**src/rtl/sa_sched_pkg.sv**
```systemverilog
// Shared types for the systolic-array tile scheduler: one-hot state encoding
// and the default drain length.
package sa_sched_pkg;

    localparam int TILE_W_DEFAULT = 8;

    typedef enum logic [6:0] {
        S_IDLE  = 7'b000_0001,
        S_LOAD  = 7'b000_0010,
        S_START = 7'b000_0100,
        S_FEED  = 7'b000_1000,
        S_DRAIN = 7'b001_0000,
        S_OUT   = 7'b010_0000,
        S_DONE  = 7'b100_0000
    } state_t;

    // Shift cycles for the last operand wavefront to cross an X_R x W_C array.
    function automatic int drain_cyc_f(input int x_r, input int w_c);
        return x_r + w_c - 1;
    endfunction

endpackage

```
**src/rtl/sa_tile_counter.sv**
```systemverilog
// Nested r/c/k tile index counters (k innermost, r outermost) with last-tile
// flags compared against the latched minus-one tile counts.
module sa_tile_counter
    import sa_sched_pkg::*;
#(
    parameter int TILE_W = TILE_W_DEFAULT
) (
    input  logic              clk,
    input  logic              rst,
    input  logic              load,
    input  logic [TILE_W-1:0] r_tiles,
    input  logic [TILE_W-1:0] c_tiles,
    input  logic [TILE_W-1:0] k_tiles,
    input  logic              k_adv,
    input  logic              tile_adv,
    output logic [TILE_W-1:0] r_idx,
    output logic [TILE_W-1:0] c_idx,
    output logic [TILE_W-1:0] k_idx,
    output logic              k_last,
    output logic              tile_last
);

    logic [TILE_W-1:0] r_max_q, r_max_d, c_max_q, c_max_d, k_max_q, k_max_d;
    logic [TILE_W-1:0] r_q, r_d, c_q, c_d, k_q, k_d;
    logic              r_last, c_last;

    assign r_last    = (r_q == r_max_q);
    assign c_last    = (c_q == c_max_q);
    assign k_last    = (k_q == k_max_q);
    assign tile_last = r_last && c_last;

    always_comb begin
        r_max_d = r_max_q;
        c_max_d = c_max_q;
        k_max_d = k_max_q;
        r_d     = r_q;
        c_d     = c_q;
        k_d     = k_q;
        if (load) begin
            r_max_d = r_tiles;
            c_max_d = c_tiles;
            k_max_d = k_tiles;
            r_d     = '0;
            c_d     = '0;
            k_d     = '0;
        end else if (k_adv) begin
            k_d = k_q + TILE_W'(1);
        end else if (tile_adv) begin
            // Finishing the last tile wraps everything to zero, ready for a new job.
            k_d = '0;
            if (c_last) begin
                c_d = '0;
                r_d = r_last ? '0 : r_q + TILE_W'(1);
            end else begin
                c_d = c_q + TILE_W'(1);
            end
        end
    end

    always_ff @(posedge clk) begin
        if (rst) begin
            r_max_q <= '0;
            c_max_q <= '0;
            k_max_q <= '0;
            r_q     <= '0;
            c_q     <= '0;
            k_q     <= '0;
        end else begin
            r_max_q <= r_max_d;
            c_max_q <= c_max_d;
            k_max_q <= k_max_d;
            r_q     <= r_d;
            c_q     <= c_d;
            k_q     <= k_d;
        end
    end

    assign r_idx = r_q;
    assign c_idx = c_q;
    assign k_idx = k_q;

endmodule

```
**src/rtl/sa_tile_scheduler.sv**
```systemverilog
// Tile sequencer for the systolic-array feeder: load operands, start/feed each
// depth tile, drain the array, then hand the output tile to the result writer.
module sa_tile_scheduler
    import sa_sched_pkg::*;
#(
    parameter int M_DIM     = 16,
    parameter int X_R       = 16,
    parameter int W_C       = 16,
    parameter int TILE_W    = TILE_W_DEFAULT,
    parameter int DRAIN_CYC = drain_cyc_f(X_R, W_C)
) (
    input  logic              I_CLK,
    input  logic              I_RST,
    input  logic              I_JOB_VALID,
    output logic              O_JOB_READY,
    input  logic [TILE_W-1:0] I_R_TILES,
    input  logic [TILE_W-1:0] I_C_TILES,
    input  logic [TILE_W-1:0] I_K_TILES,
    output logic              O_LD_REQ,
    output logic [TILE_W-1:0] O_LD_R_IDX,
    output logic [TILE_W-1:0] O_LD_C_IDX,
    output logic [TILE_W-1:0] O_LD_K_IDX,
    input  logic              I_LD_ACK,
    output logic              O_SA_START,
    output logic              O_SA_PE_SHIFT,
    output logic              O_SA_SYNC_RSTN,
    input  logic              I_SA_OVER,
    output logic              O_ACC_CLR,
    input  logic              I_STALL,
    output logic              O_RES_VALID,
    input  logic              I_RES_READY,
    output logic [TILE_W-1:0] O_RES_R_IDX,
    output logic [TILE_W-1:0] O_RES_C_IDX,
    output logic              O_BUSY,
    output logic              O_JOB_DONE
);

    localparam int DW = $clog2(DRAIN_CYC + 1);

    if (M_DIM < 1 || DRAIN_CYC < 1) begin : g_bad_params
        $error("sa_tile_scheduler: M_DIM and DRAIN_CYC must be at least 1");
    end

    state_t            state_q, state_d;
    logic [DW-1:0]     drain_q, drain_d;
    logic              run, shift, cnt_load, k_adv, tile_adv, k_last, tile_last;
    logic              ld_req, res_valid;
    logic [TILE_W-1:0] r_idx, c_idx, k_idx;

    sa_tile_counter #(.TILE_W(TILE_W)) u_cnt (
        .clk       (I_CLK),
        .rst       (I_RST),
        .load      (cnt_load),
        .r_tiles   (I_R_TILES),
        .c_tiles   (I_C_TILES),
        .k_tiles   (I_K_TILES),
        .k_adv     (k_adv),
        .tile_adv  (tile_adv),
        .r_idx     (r_idx),
        .c_idx     (c_idx),
        .k_idx     (k_idx),
        .k_last    (k_last),
        .tile_last (tile_last)
    );

    // All handshakes (job, load, result): a transfer happens on a rising edge
    // where valid/req and ready/ack are both high; the requester holds until then.
    assign run   = !I_RST;
    assign shift = run && (state_q == S_FEED || state_q == S_DRAIN) && !I_STALL;

    always_comb begin
        state_d  = state_q;
        drain_d  = drain_q;
        cnt_load = 1'b0;
        k_adv    = 1'b0;
        tile_adv = 1'b0;
        case (state_q)
            S_IDLE: begin
                if (I_JOB_VALID) begin
                    cnt_load = 1'b1;
                    state_d  = S_LOAD;
                end
            end
            S_LOAD:  if (I_LD_ACK) state_d = S_START;
            S_START: state_d = S_FEED;
            S_FEED: begin
                // The feeder only returns to idle once its over flag is shifted out.
                if (I_SA_OVER && shift) begin
                    if (k_last) begin
                        drain_d = DW'(DRAIN_CYC);
                        state_d = S_DRAIN;
                    end else begin
                        k_adv   = 1'b1;
                        state_d = S_LOAD;
                    end
                end
            end
            S_DRAIN: begin
                if (shift) begin
                    drain_d = drain_q - DW'(1);
                    if (drain_q == DW'(1)) state_d = S_OUT;
                end
            end
            S_OUT: begin
                if (I_RES_READY) begin
                    tile_adv = 1'b1;
                    state_d  = tile_last ? S_DONE : S_LOAD;
                end
            end
            S_DONE:  state_d = S_IDLE;
            default: state_d = S_IDLE;
        endcase
    end

    always_ff @(posedge I_CLK) begin
        if (I_RST) begin
            state_q <= S_IDLE;
            drain_q <= '0;
        end else begin
            state_q <= state_d;
            drain_q <= drain_d;
        end
    end

    assign ld_req         = run && (state_q == S_LOAD);
    assign res_valid      = run && (state_q == S_OUT);
    assign O_JOB_READY    = run && (state_q == S_IDLE);
    assign O_LD_REQ       = ld_req;
    assign O_LD_R_IDX     = ld_req ? r_idx : '0;
    assign O_LD_C_IDX     = ld_req ? c_idx : '0;
    assign O_LD_K_IDX     = ld_req ? k_idx : '0;
    assign O_SA_START     = run && (state_q == S_START);
    assign O_ACC_CLR      = run && (state_q == S_START) && (k_idx == '0);
    assign O_SA_PE_SHIFT  = shift;
    assign O_SA_SYNC_RSTN = !I_RST;
    assign O_RES_VALID    = res_valid;
    assign O_RES_R_IDX    = res_valid ? r_idx : '0;
    assign O_RES_C_IDX    = res_valid ? c_idx : '0;
    assign O_BUSY         = run && (state_q != S_IDLE);
    assign O_JOB_DONE     = run && (state_q == S_DONE);

endmodule

```
**config.mk**
```make
export PLATFORM = asap7
export DESIGN_NAME = sa_tile_scheduler
export DESIGN_NICKNAME = d
export VERILOG_FILES = /design/src/rtl/sa_sched_pkg.sv /design/src/rtl/sa_tile_counter.sv /design/src/rtl/sa_tile_scheduler.sv
export SDC_FILE = /design/constraint.sdc
export NUM_CORES = 1
export LEC_CHECK = 0
export ABC_AREA = 1
export ABC_CLOCK_PERIOD_IN_PS = 290
export BUFFER_PORTS_ARGS = -buffer_cell BUFx2_ASAP7_75t_R
export CAP_MARGIN = 5
export CELL_PAD_IN_SITES_DETAIL_PLACEMENT = 0
export CELL_PAD_IN_SITES_GLOBAL_PLACEMENT = 1
export CORE_ASPECT_RATIO = 0.6
export CORE_UTILIZATION = 45
export CORNER = BC
export DETAILED_ROUTE_END_ITERATION = 8
export PLACE_DENSITY_LB_ADDON = 0.1
export SYNTH_ARGS = -nofsm -noshare
export SYNTH_HDL_FRONTEND = slang
export SYNTH_SLANG_ARGS = --single-unit
```
**constraint.sdc**
```tcl
# times in ps, capacitances in fF
create_clock -name I_CLK -period 290 [get_ports I_CLK]
set_clock_uncertainty 15 [all_clocks]
set_input_delay 43.5 -clock I_CLK [delete_from_list [all_inputs] [get_ports I_CLK]]
set_output_delay 43.5 -clock I_CLK [all_outputs]
set_load 2 [all_outputs]
```
* Yosys cells after proc, flatten, opt, wreduce, memory -nomap -nowiden
Index checks and enable logic that the tools add are counted.
Cells by class: add/subtract/negate cells 4, eq/ne operators 19, mux-type cells 29, bitwise gates (word level) 1, reduce and logical (&&, ||, !) cells 22
Operators by type and width (number):
- $mux 8 | 9
- $mux 7 | 7
- $pmux 7 s6 | 1
- $add 8x1->8 const B | 3
- $eq 8x8->1 | 3
- $mux 5 | 4
- $logic_and 1x1->1 | 11
- $ne 2x2->1 const B | 5
- $pmux 5 s2 | 1
- $logic_not 8->1 | 1
- $eq 7x1->1 const B | 1
- $eq 7x2->1 const B | 1
- $eq 7x3->1 const B | 1
- $eq 7x4->1 const B | 1
- $eq 7x5->1 const B | 1
- $eq 7x6->1 const B | 1
- $eq 7x7->1 const B | 1
- $mux 1 | 7
- $ne 7x1->1 const B | 1
- $reduce_and 6->1 | 1
- $eq 5x1->1 const B | 1
- $sub 5x1->5 const B | 1
- $ne 2x1->1 const B | 2
- $reduce_and 4->1 | 1
- other kinds (7) | 9
Storage, ports and cells: register bits 60, input bits 31, output and inout port bits 49

* Longest topological paths before layout
Gate-level depths: netlist of run 1.
depth after elaboration 9, gate-level depth with buffers 10, depth with buffers taken out 10

* By module
A second synthesis of run 1 with hierarchy kept.
Second synthesis, totals: cells, all modules 496, area, all modules 60.682 µm²
By module, submodules not included:
- sa_tile_counter | instances 1, cells an instance 302, area an instance 40.270 µm², seq. area each 13.997 µm²
- sa_tile_scheduler | instances 1, cells an instance 194, area an instance 20.412 µm², seq. area each 3.499 µm²

* Worst setup path after synthesis of run 1
Ideal clock, no wire load.
path type reg-to-output, start register state_q[1], end output port O_RES_C_IDX[0], data arrival time 173.3 ps, required time 231.5 ps, slack 58.2 ps, stages on the path, launching flop included 7, cells stage by stage DFFHQNx1 NAND2x2 NOR2x2 NAND2x2 NOR2x1 BUFx2 AND2x2
Between the ends: word-level cells in the longest chain between the ends 3
Ends and longest elaborated chain:
- start: declaration | RTL line sa_tile_scheduler.sv:44 | state_t state_q, state_d;
- start signal: assignment | RTL line sa_tile_scheduler.sv:120 | state_q <= state_d;
- $eq 7x6->1 | RTL line sa_tile_scheduler.sv:126 | assign res_valid = run && (state_q == S_OUT);
- $logic_and 1x1->1 | RTL line sa_tile_scheduler.sv:126
- named net O_RES_VALID | RTL line sa_tile_scheduler.sv:30 | output logic O_RES_VALID,
- $mux 8 | RTL line sa_tile_scheduler.sv:138 | assign O_RES_C_IDX = res_valid ? c_idx : '0;
- end: declaration | RTL line sa_tile_scheduler.sv:33 | output logic [TILE_W-1:0] O_RES_C_IDX,
The timed path passes the listed nets, and every way through them passes these cells.

* Worst setup path after layout of run 1
start register state_q[3], end output port O_LD_REQ
Between the ends: word-level cells in the longest chain between the ends 2
Ends and longest elaborated chain:
- $eq 7x2->1 | RTL line sa_tile_scheduler.sv:125 | assign ld_req = run && (state_q == S_LOAD);
- $logic_and 1x1->1 | RTL line sa_tile_scheduler.sv:125
- end: declaration | RTL line sa_tile_scheduler.sv:19 | output logic O_LD_REQ,
No other way between the ends.

==> impl_metrics.yaml, run 1 <==
status:
  status: "completed"
layout:
  nFillCells: 756
  fin_cells: 669
  nNetsFinal: 631
  drive_gt1_frac: 0.412
  n_antenna_cell: 0
  utilization: 0.553
  area_growth_pct: 18.4
  register_area_um2: 17.5
  multi_input_area_um2: 38.4
place:
  io_buffers: 79
  gp_congestion: 0.559
  dp.cells: 628
  post-place-ws_ps: 36.8
  hpwlAfterDp_um: 961
sta:
  rsz0062_at_grt: "yes"
  relSlewSlack: 0.746
  fmax_mhz: 3520
  fin_ws_ps: 5.84
  fin_crit_ps: 284
  tightest_slew_ps: 81.4
  finalHoldViolCount: 0
  drv_slew: 0
  setup_viol: 0
  post-route-period-util: 0.980
clocking:
  cts_tree: "done"
  clk_pin_slew_ps: 17
  h-tree-depth: 3
  clock_latency_ps: 48
  cts-root-buf: "BUFx4"
  cts_sinks: 60
  clock_path_buffers: 2
  cts_buffers: 9
floorplanning:
  ios: 80
  die_x_um: 16.9
  die_y_um: 10.9
  rows: 32
  start_util: 0.467
  core_area_um2: 128
  dieArea_um2: 185
worst_setup_path:
  ff2ff_path_depth: 10
  cp-start-kind: "register"
  cp.required_ps: 232
  r2r_setup_slack_ps: 39
  r2r-start: "state_q[3]$_SDFFE_PP0P_"
  path_max_fanout: 28
  r2r_end: "state_q[4]$_SDFFE_PP0P_"
  cp_slowest_stage_delay_ps: 52
  end_kind: "output port"
  slowest_stage: "DFFHQNx2"
  crit_type: "register to output port"
  crit_chain: "NAND2x2, INVx1, NAND2x1, NOR2x2, AND2x2, BUFx2"
  crit_arrival_ps: 226
detailed_routing:
  first_pass_iters: 2
  totalWireLength_um: 1240
  remaining_drc_errors: 0
  wl_per_cell_um: 1.85
  via_per_inst: 6.65
  detail-route-antenna-nets: 0
  drtIter0Drc: 96
  vias: 4449
synthesis:
  ys_seq_area_frac: 0.292
  syn-num-nets: 525
  synth_cell_type_count: 29
  yosys.area.top_type: "DFFHQNx1"
  syn-cell-area_um2: 59.9
  ys_ff_latch: 60
  synthTopCellsByArea: "DFFHQNx1 (29%), NAND2x1 (13%), NOR2x1 (6.3%)"
  syn_inst: 494
  syn_area_per_cell_um2: 0.121
  synth_top_area_frac: 0.292
  yosysWarningCount: 1
global_route:
  gr-usage-m3: 0.137
  grt_pass1_wl_um: 1960
  top_usage_layer: "M2"
  grt_util_all_layers: 0.0824
  gr-total-overflow: 0
  grt_max_degree: 43
  use_m2: 0.214
  grt_pass1_vias: 4114
  use_m4: 0.0307
min_path:
  holdPathStages: 3
  holdCritStartpoint: "I_RST"
  hold_end: "state_q[3]$_SDFFE_PP0P_"
  hold_class: "primary input to register"
job:
  drv_cap: 0
power:
  vdd_ir_drop_max_uv: 4350
  p_leak_nw: 47.0
  powerDensity_nw_per_um2: 15100
## Yosys cell counts
cell and count:
NOR2x1 43, INVx3 1, OA211x2 24, AND3x1 31, NAND2x1 86, AND2x2 28
AND4x1 8, NOR3x1 1, AND5x1 1, AOI211x1 2, INVx1 51, BUFx5 1
OR3x1 1, BUFx3 7, OAI21x1 20, NOR2x2 6, NAND3x1 11, OA21x2 2
AO21x1 8, BUFx6f 1, DFFHQNx1 60, NAND2x2 7, XNOR2x2 17, INVx2 6
XOR2x2 20, OR2x2 1, BUFx2 12, AOI21x1 31, OR4x1 7
## where the power goes
group | internal [W] | leakage [nW] | switching (W)
clock network | 0.000134 | 1.55 | 0.000140
logic | 0.000175 | 35.5 | 0.000209
registers | 0.000378 | 9.91 | 0.0000383
## final cells by class
class	count	share of cell area
Timing Repair Buffer	115	0.122
Clock buffer	10	0.0191
Sequential cell	60	0.247
Inverter	58	0.0374
Multi-Input combinational cell	356	0.540
Tap cell	64	0.0263
Clock inverter	6	0.00760
## cells in the final DEF (no fill, tap or decap), drive strengths merged, types with 17 or more instances in the layout
cell type and n:
AND2 28, AND3 31, AOI21 31, BUF 125, DFFHQN 60, INV 64
NAND2 93, NOR2 50, OA211 24, OAI21 20, XNOR2 17, XOR2 20
## timing repair
action / 4_1_cts / 5_1_grt
endpoints found under the hold margin: 19 / 6
setup endpoints to repair: 33 / 17
gates cloned: 0 / 1
setup buffers: 0 / 0
hold buffers: 19 / 6
resized for setup: 4 / 2
pin swaps: 0 / 3
## logic make-up (layout without fill, tap and decap cells)
family | Yosys count | count (layout) | share of synthesized area
DFF | 60 | 60 | 0.292
buffers and inverters | 79 | 189 | 0.0735
xor gates and xnor gates | 37 | 37 | 0.0990
AOI/OAI and AO/OA | 87 | 87 | 0.167
and+or+nand+nor | 231 | 232 | 0.369
## metrics by stage
step                      hold slack [ps]  TNS, ps  total power [W]  area (um2)
after floorplan                      31.6        0         0.000759        59.9
after global placement               32.7        0         0.000802        67.0
after detailed placement             34.2        0         0.000804        67.0
after CTS                         0.00934        0          0.00108        70.4
after global routing                 2.77    -1.05          0.00111        71.0
final                                4.53        0          0.00107        71.0
## how the worst max path moves through the flow
stage	cells after the start	end	slack, ps	from
after floorplan	6	O_RES_C_IDX[0]	58	state_q[1]$_SDFFE_PP0P_
after global placement	6	O_RES_C_IDX[7]	41	state_q[1]$_SDFFE_PP0P_
after detailed placement	6	O_RES_C_IDX[6]	37	state_q[1]$_SDFFE_PP0P_
after CTS	6	O_RES_C_IDX[6]	2	state_q[5]$_SDFFE_PP0P_
after global routing	6	O_LD_REQ	-1	state_q[3]$_SDFFE_PP0P_
final	6	O_LD_REQ	6	state_q[3]$_SDFFE_PP0P_
## state kept, by name (all words and copies together) (netlist names)
name / count
u_cnt.c_idx: 8
drain_q: 5
u_cnt.k_idx: 8
u_cnt.r_max_q: 8
u_cnt.r_idx: 8
u_cnt.c_max_q: 8
state_q: 7
u_cnt.k_max_q: 8
## worst max-delay path: cells and delay by family (launching register included)
family / cells / cell delay, ps
flops: 1 / 52
buf+inv: 2 / 28
simple gates: 4 / 95
## routing by layer
metal | vias to the layer above | wire (um)
M4 | 59 | 94
M6 | 0 | 0
M7 | - | 0
M2 | 2376 | 583
M3 | 206 | 518
M1 | 1808 | -
M5 | 0 | 43
Power figures use the tool's default switching activity.
==> inputs of run 2 (changes only) <==
CTS_BUF_LIST = BUFx16f_ASAP7_75t_R   (was default)
==> impl_metrics.yaml, run 2 (synthesis gave the netlist of run 1 again) <==
sta:
  fin_crit_ps: 281
  drv_slew: 0
  fin_ws_ps: 8.94
  fmax_mhz: 3560
  rsz0062_at_grt: "no"
  tightest_slew_ps: 64.4
  setup_viol: 0
  relSlewSlack: 0.799
  post-route-period-util: 0.969
  tns_ps: 0
  finalHoldViolCount: 0
  hold_ws_ps: 3.56
layout:
  final_cell_mix: "NAND2x1 (86), BUFx2 (79), DFFHQNx1 (60)"
  final_common_cell: "NAND2x1"
  drive_gt1_frac: 0.379
  n_antenna_cell: 0
  stdcell_area_um2: 70.8
  nNetsFinal: 606
  area_growth_pct: 18.1
  fin_cells: 644
place:
  place_area_um2: 67.0
  gp_congestion: 0.559
  post-place-ws_ps: 36.8
  io_buffers: 79
  dp.cells: 628
  hpwlAfterDp_um: 961
status:
  status: "completed"
clocking:
  clock_latency_ps: 38
  h-tree-depth: 3
  cts_sinks: 60
  cts_buffers: 9
  clk_pin_slew_ps: 9
  cts_tree: "done"
  cts-root-buf: "BUFx16f"
  clock_path_buffers: 2
floorplanning:
  dieArea_um2: 185
  die_y_um: 10.9
  core_area_um2: 128
  start_util: 0.467
  rows: 32
  die_x_um: 16.9
  ios: 80
job:
  drv_cap: 0
global_route:
  grt_pass1_vias: 4063
  grt_util_all_layers: 0.0821
  gr-usage-m3: 0.139
  grt_max_degree: 43
  top_usage_layer: "M2"
  grt_pass1_wl_um: 1950
  use_m2: 0.211
  gr-total-overflow: 0
  use_m4: 0.0305
detailed_routing:
  vias: 4323
  remaining_drc_errors: 0
  wl_per_cell_um: 1.89
  drtIter0Drc: 68
  detail-route-antenna-nets: 0
  first_pass_iters: 2
  totalWireLength_um: 1220
  via_per_inst: 6.71
worst_setup_path:
  path_max_fanout: 18
  cp_slowest_stage_delay_ps: 49
  crit_arrival_ps: 223
  slowest_stage: "DFFHQNx1"
  cp-start-kind: "register"
  crit_chain: "NAND2x2, INVx1, NAND2x1, NOR2x2, BUFx3, AND3x1, BUFx2"
  end_kind: "output port"
  cp.required_ps: 232
  crit_type: "register to output port"
power:
  p_leak_nw: 47.9
  vdd_ir_drop_max_uv: 5550
  powerDensity_nw_per_um2: 18300
min_path:
  hold_class: "primary input to register"
-- run 2: cell count changes in the layout (fill, tap and decap cells not counted), sizes merged --
cell  previous run  this run
NOR2            50        49
BUF            125       101
-- run 2: cell type report --
class | instances | area (um2)
Timing Repair Buffer | 91 | 6.93
Fill cell | 747 | 57.5
Sequential cell | 60 | 17.5
Tap cell | 64 | 1.87
Inverter | 58 | 2.65
Clock buffer | 10 | 3.21
Multi-Input combinational cell | 355 | 38.1
Clock inverter | 6 | 0.539
-- run 2: repair_timing --
action / 4_1_cts / 5_1_grt
setup endpoints to repair: 16 / 0
hold endpoints to repair: 0 / 0
resized for setup: 1 / 0
setup buffers: 0 / 0
hold buffers: 0 / 0
-- run 2: through the flow --
step | util | total power, W
after floorplan | - | 0.000759
after global placement | 0.522 | 0.000802
after detailed placement | 0.522 | 0.000804
after CTS | 0.552 | 0.00130
after global routing | 0.552 | 0.00133
final | 0.552 | 0.00130
-- run 2: worst max-delay path, delay by kind of cell, from the launching register on --
family | cells | cell delay [ps]
buf+inv | 3 | 59
flops | 1 | 49
simple gates | 4 | 71
-- run 2: report_power, final --
part	internal (W)	total [W]	leakage (nW)	switching, W
Combinational	0.000171	0.000377	34.4	0.000206
Clock	0.000326	0.000499	3.67	0.000174
Sequential	0.000381	0.000419	9.78	0.0000382
Total	0.000878	0.00130	47.9	0.000418
-- run 2: worst paths after layout --
check	slack, ps	end	cells after the start	from
worst max register to register	47	u_cnt.k_max_q[0]$_SDFFE_PP0P_	9	state_q[3]$_SDFFE_PP0P_
worst min register to register	34	drain_q[3]$_SDFFE_PP0P_	3	drain_q[3]$_SDFFE_PP0P_
worst min-delay path	4	state_q[3]$_SDFFE_PP0P_	2	I_RST
worst max-delay path	9	O_LD_R_IDX[1]	7	state_q[3]$_SDFFE_PP0P_
-- run 2: metal layers --
metal	wire [um]	vias to the layer above
M1	-	1758
M2	578	2309
M3	511	198
M4	90	58
M5	41	0
M6	0	0
M7	0	-
==> inputs of run 3 (changes only) <==
CORE_ASPECT_RATIO = default   (was 0.6)
==> impl_metrics.yaml, run 3 (synthesis gave the netlist of run 1 again) <==
floorplanning:
  core_area_um2: 130
  start_util: 0.459
  ios: 80
  die_y_um: 13.5
  rows: 42
  die_x_um: 13.5
  dieArea_um2: 183
global_route:
  grt_max_degree: 31
  grt_pass1_vias: 3980
  gr-total-overflow: 0
  grt_util_all_layers: 0.0814
  grt_pass1_wl_um: 1870
min_path:
  holdPathStages: 2
  hold_end: "u_cnt.r_max_q[5]$_SDFFE_PP0P_"
  hold_class: "primary input to register"
  holdCritStartpoint: "I_R_TILES[5]"
clocking:
  cts-root-buf: "BUFx16f"
  h-tree-depth: 3
  ctsResizeCount: 1
  clock_latency_ps: 39
  clock_path_buffers: 2
  holdBufCountCts: 0
  cts_tree: "done"
  clk_pin_slew_ps: 9
  cts_setup_buffers: 0
  cts_buffers: 9
  cts_sinks: 60
detailed_routing:
  drtIter0Drc: 76
  remaining_drc_errors: 0
  vias: 4207
  wl_per_cell_um: 1.75
  totalWireLength_um: 1160
  via_per_inst: 6.36
  first_pass_iters: 3
  detail-route-antenna-nets: 0
power:
  combinationalPowerShare: 0.305
  switching_share: 0.321
  p_leak_nw: 47.1
  p_int_w: 0.000842
  power.switching_w: 0.000398
  pwr-share-seq: 0.337
  vdd_ir_drop_max_uv: 5380
  powerDensity_nw_per_um2: 17600
  clkPwrFrac: 0.357
sta:
  drv_slew: 0
  tns_ps: 0
  tightest_slew_ps: 62.3
  fin_crit_ps: 281
  hold_ws_ps: 9.60
  fmax_mhz: 3550
  setup_viol: 0
  relSlewSlack: 0.805
  finalHoldViolCount: 0
  fin_ws_ps: 8.59
  post-route-period-util: 0.970
  rsz0062_at_grt: "no"
layout:
  area_growth_pct: 17.9
  n_antenna_cell: 0
  nNetsFinal: 603
  final_common_cell: "NAND2x1"
  final_cell_mix: "NAND2x1 (86), BUFx2 (79), DFFHQNx1 (60)"
  drive_gt1_frac: 0.376
  nFillCells: 706
  utilization: 0.542
worst_setup_path:
  end_kind: "output port"
  crit_type: "register to output port"
  path_max_fanout: 19
  cp-start-kind: "register"
  cp.required_ps: 232
  r2r_setup_slack_ps: 41
  crit_arrival_ps: 223
  r2r_end: "u_cnt.c_idx[4]$_SDFFE_PP0P_"
  crit_start: "state_q[3]$_SDFFE_PP0P_"
  r2r-start: "state_q[1]$_SDFFE_PP0P_"
  ff2ff_path_depth: 8
status:
  status: "completed"
place:
  io_buffers: 79
  hpwlAfterDp_um: 913
  post-place-ws_ps: 37.6
  gp_congestion: 0.524
job:
  drv_cap: 0
-- run 3: per-layer routing --
layer,wire length [um],track usage,vias to the layer above
M1,-,-,1752
M2,489,0.183,2220
M3,536,0.153,168
M4,76,0.0294,67
M5,58,0.0353,0
M6,0,0,0
M7,0,0,-
-- run 3: worst max path at each step --
stage / to / slack [ps] / cells past startpoint
floorplan: O_RES_C_IDX[0] / 58 / 6
global placement: O_RES_R_IDX[6] / 41 / 6
detailed placement: O_RES_R_IDX[1] / 38 / 6
CTS: O_LD_R_IDX[4] / 9 / 5
global route: O_LD_R_IDX[0] / 0.2 / 7
finish: O_LD_R_IDX[4] / 9 / 7
-- run 3: metrics by stage --
stage               total power [W]  std cells  cell area [um2]
floorplan                  0.000759        494             59.9
global placement           0.000805        645             67.3
detailed placement         0.000806        645             67.3
CTS                         0.00125        661             70.7
global route                0.00128        661             70.7
finish                      0.00124        661             70.7
-- run 3: worst max-delay path: stages (launching register included) --
cell      delay, ps
DFFHQNx1         48
NAND2x2          19
INVx1            13
NAND2x1          14
NOR2x2           28
BUFx3            30
AND3x1           14
BUFx2            15
-- run 3: final cells by class --
type | count | area (um2) | area share
flip-flops and latches | 60 | 17.5 | 0.248
clock buffers | 9 | 2.89 | 0.0409
clock inverters | 7 | 0.423 | 0.00598
repair buffers | 88 | 6.66 | 0.0943
multi-input cells | 355 | 38.1 | 0.539
well taps | 84 | 2.45 | 0.0347
inverters | 58 | 2.65 | 0.0376
-- run 3: power groups by stage --
stage	sequential (W)	combinational, W	clock (W)
2_1_floorplan	0.000423	0.000336	0
3_3_place_gp	0.000426	0.000379	0
3_5_place_dp	0.000426	0.000380	0
4_1_cts	0.000419	0.000382	0.000448
5_1_grt	0.000421	0.000399	0.000459
6_report	0.000419	0.000379	0.000443
